## config.mk

```make
export PLATFORM = asap7
export DESIGN_NAME = cache_tag_ctrl
export DESIGN_NICKNAME = d
export VERILOG_FILES = /design/src/rtl/cache_tag_ctrl.sv
export SDC_FILE = /design/constraint.sdc
export NUM_CORES = 2
export LEC_CHECK = 0
export BUFFER_PORTS_ARGS = -buffer_cell BUFx3_ASAP7_75t_R
export CAP_MARGIN = 20
export CORE_UTILIZATION = 57
export CORNER = TC
export CTS_CLUSTER_DIAMETER = 10
export CTS_CLUSTER_SIZE = 12
export DETAILED_ROUTE_END_ITERATION = 6
export GPL_ROUTABILITY_DRIVEN = 0
export PLACE_DENSITY_LB_ADDON = 0.2
export SYNTH_ARGS = -nofsm -noshare
export SYNTH_HDL_FRONTEND = slang
export SYNTH_SLANG_ARGS = --single-unit
```

## constraint.sdc

```tcl
# times in ps, capacitances in fF
create_clock -name clk -period 520 [get_ports clk]
set_input_delay 52 -clock clk [delete_from_list [all_inputs] [get_ports clk]]
set_output_delay 52 -clock clk [all_outputs]
set_load 5 [all_outputs]
```

## src/rtl/cache_tag_ctrl.sv

```systemverilog
// cache_tag_ctrl: direct-mapped, read-only word cache lookup controller.
// The tag store is read on the accept edge. The registered stored tag and the
// captured request tag feed an external equality comparator during LOOKUP.
// A miss refills the line over a level req / single-cycle ack handshake.
module cache_tag_ctrl #(
   parameter int TAG_W   = 17,
   parameter int INDEX_W = 5,
   parameter int DATA_W  = 32,
   parameter int CNT_W   = 16
) (
   input  logic                     clk,
   input  logic                     rst,
   input  logic                     req_valid,
   input  logic [TAG_W+INDEX_W-1:0] req_addr,
   output logic                     req_ready,
   input  logic                     flush,
   output logic                     resp_valid,
   output logic [DATA_W-1:0]        resp_data,
   output logic                     resp_hit,
   output logic [TAG_W-1:0]         cmp_a,
   output logic [TAG_W-1:0]         cmp_b,
   input  logic                     cmp_eq,
   output logic                     mem_req,
   output logic [TAG_W+INDEX_W-1:0] mem_addr,
   input  logic                     mem_ack,
   input  logic [DATA_W-1:0]        mem_rdata,
   output logic [CNT_W-1:0]         hit_count,
   output logic [CNT_W-1:0]         miss_count
);

   localparam int ADDR_W = TAG_W + INDEX_W;
   localparam int LINES  = 1 << INDEX_W;

   typedef enum logic [1:0] {IDLE, LOOKUP, FILL, RESP} state_t;

   state_t state, state_nx;

   // line store; tag and data are deliberately left unreset
   logic [TAG_W-1:0]  tag_mem  [LINES];
   logic [DATA_W-1:0] data_mem [LINES];
   logic [LINES-1:0]  valid_q;

   logic [ADDR_W-1:0]  addr_q;
   logic               rd_valid;
   logic [DATA_W-1:0]  rd_data;

   logic [INDEX_W-1:0] req_idx, idx_q;
   logic [TAG_W-1:0]   req_tag, tag_q;
   logic               accept, hit, fill_done;

   assign req_idx = req_addr[INDEX_W-1:0];
   assign req_tag = req_addr[ADDR_W-1:INDEX_W];
   assign idx_q   = addr_q[INDEX_W-1:0];
   assign tag_q   = addr_q[ADDR_W-1:INDEX_W];

   // handshake outputs follow the state directly, so reset drops them at once
   assign resp_valid = (state == RESP);
   assign mem_req    = (state == FILL);
   assign mem_addr   = addr_q;

   // next-state and per-cycle control decode
   always_comb begin
      state_nx  = state;
      req_ready = 1'b0;
      accept    = 1'b0;
      hit       = 1'b0;
      fill_done = 1'b0;
      case (state)
         IDLE: begin
            // flush wins over a simultaneous request
            req_ready = ~flush;
            accept    = req_valid & ~flush;
            if (accept) state_nx = LOOKUP;
         end
         LOOKUP: begin
            hit      = rd_valid & cmp_eq;
            state_nx = hit ? RESP : FILL;
         end
         FILL: begin
            if (mem_ack) begin
               fill_done = 1'b1;
               state_nx  = RESP;
            end
         end
         RESP:    state_nx = IDLE;
         default: state_nx = IDLE;
      endcase
   end

   // state register
   always_ff @(posedge clk or posedge rst) begin
      if (rst) state <= IDLE;
      else     state <= state_nx;
   end

   // valid bits: flush clears all, a completed refill sets one
   always_ff @(posedge clk or posedge rst) begin
      if (rst)                         valid_q <= '0;
      else if (state == IDLE && flush) valid_q <= '0;
      else if (fill_done)              valid_q[idx_q] <= 1'b1;
   end

   // tag/data store write on refill completion
   always_ff @(posedge clk) begin
      if (fill_done) begin
         tag_mem[idx_q]  <= tag_q;
         data_mem[idx_q] <= mem_rdata;
      end
   end

   // capture request and registered store read; cmp_a/cmp_b hold between lookups
   always_ff @(posedge clk or posedge rst) begin
      if (rst) begin
         addr_q   <= '0;
         cmp_a    <= '0;
         cmp_b    <= '0;
         rd_valid <= 1'b0;
         rd_data  <= '0;
      end else if (accept) begin
         addr_q   <= req_addr;
         cmp_a    <= tag_mem[req_idx];
         cmp_b    <= req_tag;
         rd_valid <= valid_q[req_idx];
         rd_data  <= data_mem[req_idx];
      end
   end

   // response data/source latch, held until the next response
   always_ff @(posedge clk or posedge rst) begin
      if (rst) begin
         resp_data <= '0;
         resp_hit  <= 1'b0;
      end else if (hit) begin
         resp_data <= rd_data;
         resp_hit  <= 1'b1;
      end else if (fill_done) begin
         resp_data <= mem_rdata;
         resp_hit  <= 1'b0;
      end
   end

   // saturating hit/miss statistics, counted at the lookup decision
   always_ff @(posedge clk or posedge rst) begin
      if (rst) begin
         hit_count  <= '0;
         miss_count <= '0;
      end else if (state == LOOKUP) begin
         if (hit) begin
            if (hit_count != {CNT_W{1'b1}}) hit_count <= hit_count + CNT_W'(1);
         end else begin
            if (miss_count != {CNT_W{1'b1}}) miss_count <= miss_count + CNT_W'(1);
         end
      end
   end

endmodule

```

# Word-level counts from Yosys, hierarchy flattened
# Memories as Yosys holds them, arrays and structs flattened. A register that Yosys moved wholly into a read port is not among the register bits.
# Index checks and enable logic that the tools add are counted.
totals:
  out_inout_bits: 124
  register_bits: 139
  ramBits: 1568
  mem_count: 2
op_classes:
  mux: 21
  n_eq_ne: 7
  addsub: 2
  n_bitwise: 5
  reduce_logical: 8
  magnitude_cmp: 3
mem_list:
  columns: ["name", "words", "word_bits", "rd", "rd_clocked_by_memory_dff", "write_ports", "line", "rtl"]
  rows:
  - ["data_mem", 32, 32, 1, 1, 1, "40", "logic [DATA_W-1:0] data_mem [LINES];"]
  - ["tag_mem", 32, 17, 1, 1, 1, "39", "logic [TAG_W-1:0] tag_mem [LINES];"]
op_table:
  columns: ["operator", "count"]
  rows:
  - ["32-bit 2-to-1 mux", 4]
  - ["16-bit by 1-bit adder with 16-bit output, second input constant", 2]
  - ["16-bit inequality test, second input constant", 2]
  - ["32-bit bitwise OR", 1]
  - ["5-bit by 6-bit < comparator with 1-bit output, second input constant", 2]
  - ["1-bit 2-to-1 mux", 12]
  - ["2-bit one-hot mux with 4 select lines", 1]
  - ["3-bit AND reduction", 2]
  - ["1-bit binary-select mux with 5-bit select", 1]
  - ["1-bit demux with 5-bit select", 1]
  - ["5-bit by 1-bit greater-or-equal comparator with 1-bit output, second input constant", 1]
  - ["2-bit == test, second input constant", 2]
  - ["2-bit 2-to-1 mux", 2]
  - ["2-bit nonzero test", 2]
  - ["1-bit AND", 2]
  - ["2-bit by 1-bit == test with 1-bit output, second input constant", 1]
  - ["1-bit logical AND", 2]
  - ["2-bit logical NOT", 1]
  - ["2-bit by 1-bit inequality test with 1-bit output, second input constant", 1]
  - ["2-bit inequality test, second input constant", 1]
  - ["1-bit NOT", 2]
  - ["2-bit AND reduction", 1]

# Depth between registers and ports, before layout
depth:
  depth_word: 7
  mapped_depth: 10

# Worst setup path after synthesis
# Ideal clock, no wire load.
synth_path:
  path_kind: "register -> register"
  start: "register addr_q[2], in the netlist mem_addr[2]"
  end: "memory tag_mem[22][10]"
  slack_ps: 191.3
  n_path_buf: 3
  arrival_time_ps: 310.8
  path_stages_with_launch: 8
  t_required_ps: 502.0
  setup_time_ps: 18.0
  path_cell_list: "DFFASRHQNx1 INVx1 AND3x1 BUFx3 AND2x2 BUFx2 BUFx2 OA21x2"
synth_lines:
  columns: ["item", "line", "rtl"]
  rows:
  - ["from (decl)", "43", "logic [ADDR_W-1:0] addr_q;"]
  - ["from (signal assigned)", "120", "addr_q <= req_addr;"]
  - ["to (decl)", "39", null]
# Straight into the memory's write port.

# Worst setup path in the final report
layout_path:
  start: "register state[0]"
  end: "memory data_mem[25][17]"
layout_via:
  elab_chain_cells: 4
layout_lines:
  columns: ["item", "line", "rtl"]
  rows:
  - ["from (decl)", "36", "state_t state, state_nx;"]
  - ["from (signal assigned)", "93", "else state <= state_nx;"]
  - ["2-bit == test", "68", "case (state)"]
  - ["1-bit 2-to-1 mux", "68", null]
  - ["1-bit 2-to-1 mux", "105", "if (fill_done) begin"]
  - ["1-bit 2-to-1 mux (not written as such)", "107", "data_mem[idx_q] <= mem_rdata;"]
  - ["to (decl)", "40", null]
# No other way between the ends.

==> metrics.txt <==
Data arrival, critical path=554 ps; max-cap viol count=0; Comb power frac=0.286; area of the multi-input gates=roughly 550 um2; fin crit share=0.884; Die Y-Extent=47.3 um; Bufs and invs on worst path=1; clk root buf=BUFx16f; CTS sink count=1,739; Clock power frac=0.273; Setup CP Type=flop to flop; Initial DRC Count=2,068; vias=~84k; Sw Pwr=about 0.005 W; unrepaired setup endpoints after global routing=false; fmax=2180 MHz; drt via density=8.62; peak supply drop=0.00495 V; Num CTS Buffers=162; grt ovf=0; crit path launch type=flop; Layout Nets=9,289; Cell Rows=167; leak pwr=1160 nW; Reg clk slew, reported paths=13 ps; Setup crit start=state[0]$_DFFE_PP0P_; worst skew pair latency=119 ps; cell type of the slowest stage on the worst timing path=DFFASRHQNx1; drt wl/cell=3.04 um; ANT nets after route=0; global-route wire length before repair=43,100 um; core area=2040 um2; Final Power=0.0180 W; DRC errors left=0; Die X=47.3 um; Post-synth top flop=DFFHQNx1; Cells after Synth=9,214; gr usage total=0.153; Worst setup EP type=flop; Pint=0.0129 W; worst hold path type=input port to flop; Post-Layout Inst Area=around 1300 um2; Power Dens Cells=14,300 nW/um2; Rel. slew slack=0.0681; RR Startpoint=state[0]$_DFFE_PP0P_; synthesized area=~1200 um2; kind of cell adding the most delay to the critical path=simple AND/OR/NAND/NOR gates; DR pass1 iterations=5; area leader, netlist=DFFHQNx1; Clock Skews=around 15 ps; sequential share of power=0.441; YS warnings=1; ant diodes=0; largest net degree at the start of global routing=106; critical path's largest stage delay=99 ps; Initial Utilization=0.574; Avg Cell Area, Syn=0.127 um2; setup_tns=0 ps; register area=522 um2; Levels on crit path=7; setup bufs post-CTS=0; outcome=finished clean; layout cell share with drive strength beyond 1=0.276; Die ar.=2240 um2; filler instances=10.1k; CTS tree=built; worst r2r path cells=7; worst slew pin tran=298 ps; critical path cell sequence=NAND2x2, OR2x2, OR3x1, NOR2x2, BUFx6f, NOR2x1, AO21x1; Post-Place Cell Area=1170 um2; Worst Hold Launch=mem_rdata[2]; port bufs=183; Clock H-tree levels=4; hold path cells=3; asr flop ratio synth=0.0983; final hold vios=0; Slew Limit Fails=0; post-synth cell types=39; final setup fails=0; Critical Path RT=615 ps; Boundary Pins=184; Yosys top cell area share=0.390; final WL=29,600 um; clock buffer depth=3; Synth area leaders=DFFHQNx1 (39%), AO21x1 (10%), NAND2x1 (8.0%); Layout area overhead=7.29%; vias in the first global route=~73k; fin util=0.616; CP Max Fanout=19; sequential area share after synthesis=0.446; min cycle time layout=approximately 460 ps; Sw Ratio=0.283; DP HPWL=about 18,000 um; synthesis-stage register bit count=roughly 1.7k
-- layout make-up --
cell class	count	share of cell area
multi-input cells	5781	0.435
flip-flops and latches	1739	0.415
clock buffers	229	0.0616
repair buffers	574	0.0425
inverters	800	0.0281
well taps	418	0.00970
tie cells	171	0.00595
clock inverters	10	0.00214
-- cell usage in the layout (no fill, tap or decap), types with 6 or more instances in the layout --
cell,count
DFFASRHQNx1,171
AND3x1,309
INVx1,794
BUFx2,216
TIEHIx1,171
AO221x1,31
AND4x1,23
OR3x1,409
AOI21x1,33
OR2x2,42
BUFx24,166
NAND2x1,1065
NAND2x2,7
OA211x2,652
AND2x2,338
OAI21x1,45
OA22x2,56
BUFx6f,71
AO21x1,1338
NOR2x1,726
BUFx10,9
OA21x2,613
BUFx3,338
AO32x1,47
INVx8,6
NOR2x2,6
XNOR2x2,19
DFFHQNx1,1568
-- final timing paths --
path | endpoint | slack (ps)
setup / recovery | data_mem[25][17]$_DFFE_PP_ | 61
hold / removal | resp_data[2]$_DFFE_PP0P_ | 15
setup reg to reg | data_mem[25][17]$_DFFE_PP_ | 61
hold reg to reg | valid_q[23]$_DFFE_PP0P_ | 57
max in group asynchronous | rd_data[6]$_DFFE_PP0P_ | 410
min in group asynchronous | valid_q[24]$_DFFE_PP0P_ | 25
-- worst register-to-register path, delay by kind of cell (launching register included) --
family / cells / stage delay, ps
DFF: 1 / 99
AOI/OAI and AO/OA: 1 / 17
and+or+nand+nor: 5 / 252
buffers and inverters: 1 / 76
-- power by group through the flow --
stage               clock [W]  combinational, W  sequential (W)
floorplan                   0           0.00447         0.00786
global placement            0           0.00498         0.00802
detailed placement          0           0.00502         0.00803
CTS                   0.00492           0.00510         0.00792
global route          0.00505           0.00536         0.00801
finish                0.00492           0.00514         0.00793
-- flip-flops by register name (all words and copies together), names as in the netlist --
register and cells:
tag_mem 544, resp_hit 1, valid_q 32, mem_addr 5, rd_valid 1, data_mem 1024
miss_count 16, cmp_a 17, resp_data 32, hit_count 16, cmp_b 17, rd_data 32
state 2
-- layer usage --
layer / up-vias / track usage / wire, um
M2: 46457 / 0.391 / 11000
M3: 6570 / 0.290 / 13300
M1: 30364 / - / -
M6: 0 / 0 / 0
M7: - / 0 / 0
M4: 428 / 0.0486 / 4710
M5: 2 / 0.0199 / 464
-- synthesized netlist by cell type (2+ instances only) --
library cell	instances
OR4x2	4
NOR2x1	726
OA211x2	652
NAND2x2	7
BUFx6f	12
AND4x1	23
BUFx3	108
INVx1	797
AOI21x1	33
AO21x1	1338
DFFASRHQNx1	171
AO221x1	31
XNOR2x1	2
OAI21x1	45
AND3x1	309
DFFHQNx1	1568
OR2x2	42
OA21x2	613
NAND2x1	1065
OR3x1	409
AO32x1	47
OR4x1	4
AO33x2	3
INVx2	2
AO221x2	4
BUFx2	762
AND2x2	338
NOR2x2	6
BUFx4f	10
OA22x2	56
XNOR2x2	19
-- per-stage QoR --
step / setup slack, ps / instances / hold slack (ps)
after CTS: 60.8 / 9722 / 0.126
after floorplan: 1.91 / 9384 / 54.9
after global routing: 54.3 / 9722 / 5.55
after global placement: 53.5 / 9329 / 57.1
final: 60.5 / 9722 / 15.4
after detailed placement: 56.9 / 9329 / 57.9
-- kinds of logic (layout without fill, tap and decap cells) --
group | after synthesis | in the layout | share of synthesized area
other | 1 | 171 | 0.0000373
flip-flops | 1739 | 1739 | 0.446
XOR/XNOR | 22 | 22 | 0.00304
AND/OR/NAND/NOR | 2937 | 2937 | 0.221
AO/OA/AOI/OAI | 2822 | 2822 | 0.243
buffers and inverters | 1693 | 1613 | 0.0880
-- repair_timing --
item | in CTS | in global routing
endpoints found under the hold margin | 1058 | 0
hold buffers | 154 | 0
resized for setup | 0 | 0
setup endpoints to repair | 0 | 0
Note: power is estimated with default switching activity, not from simulation.
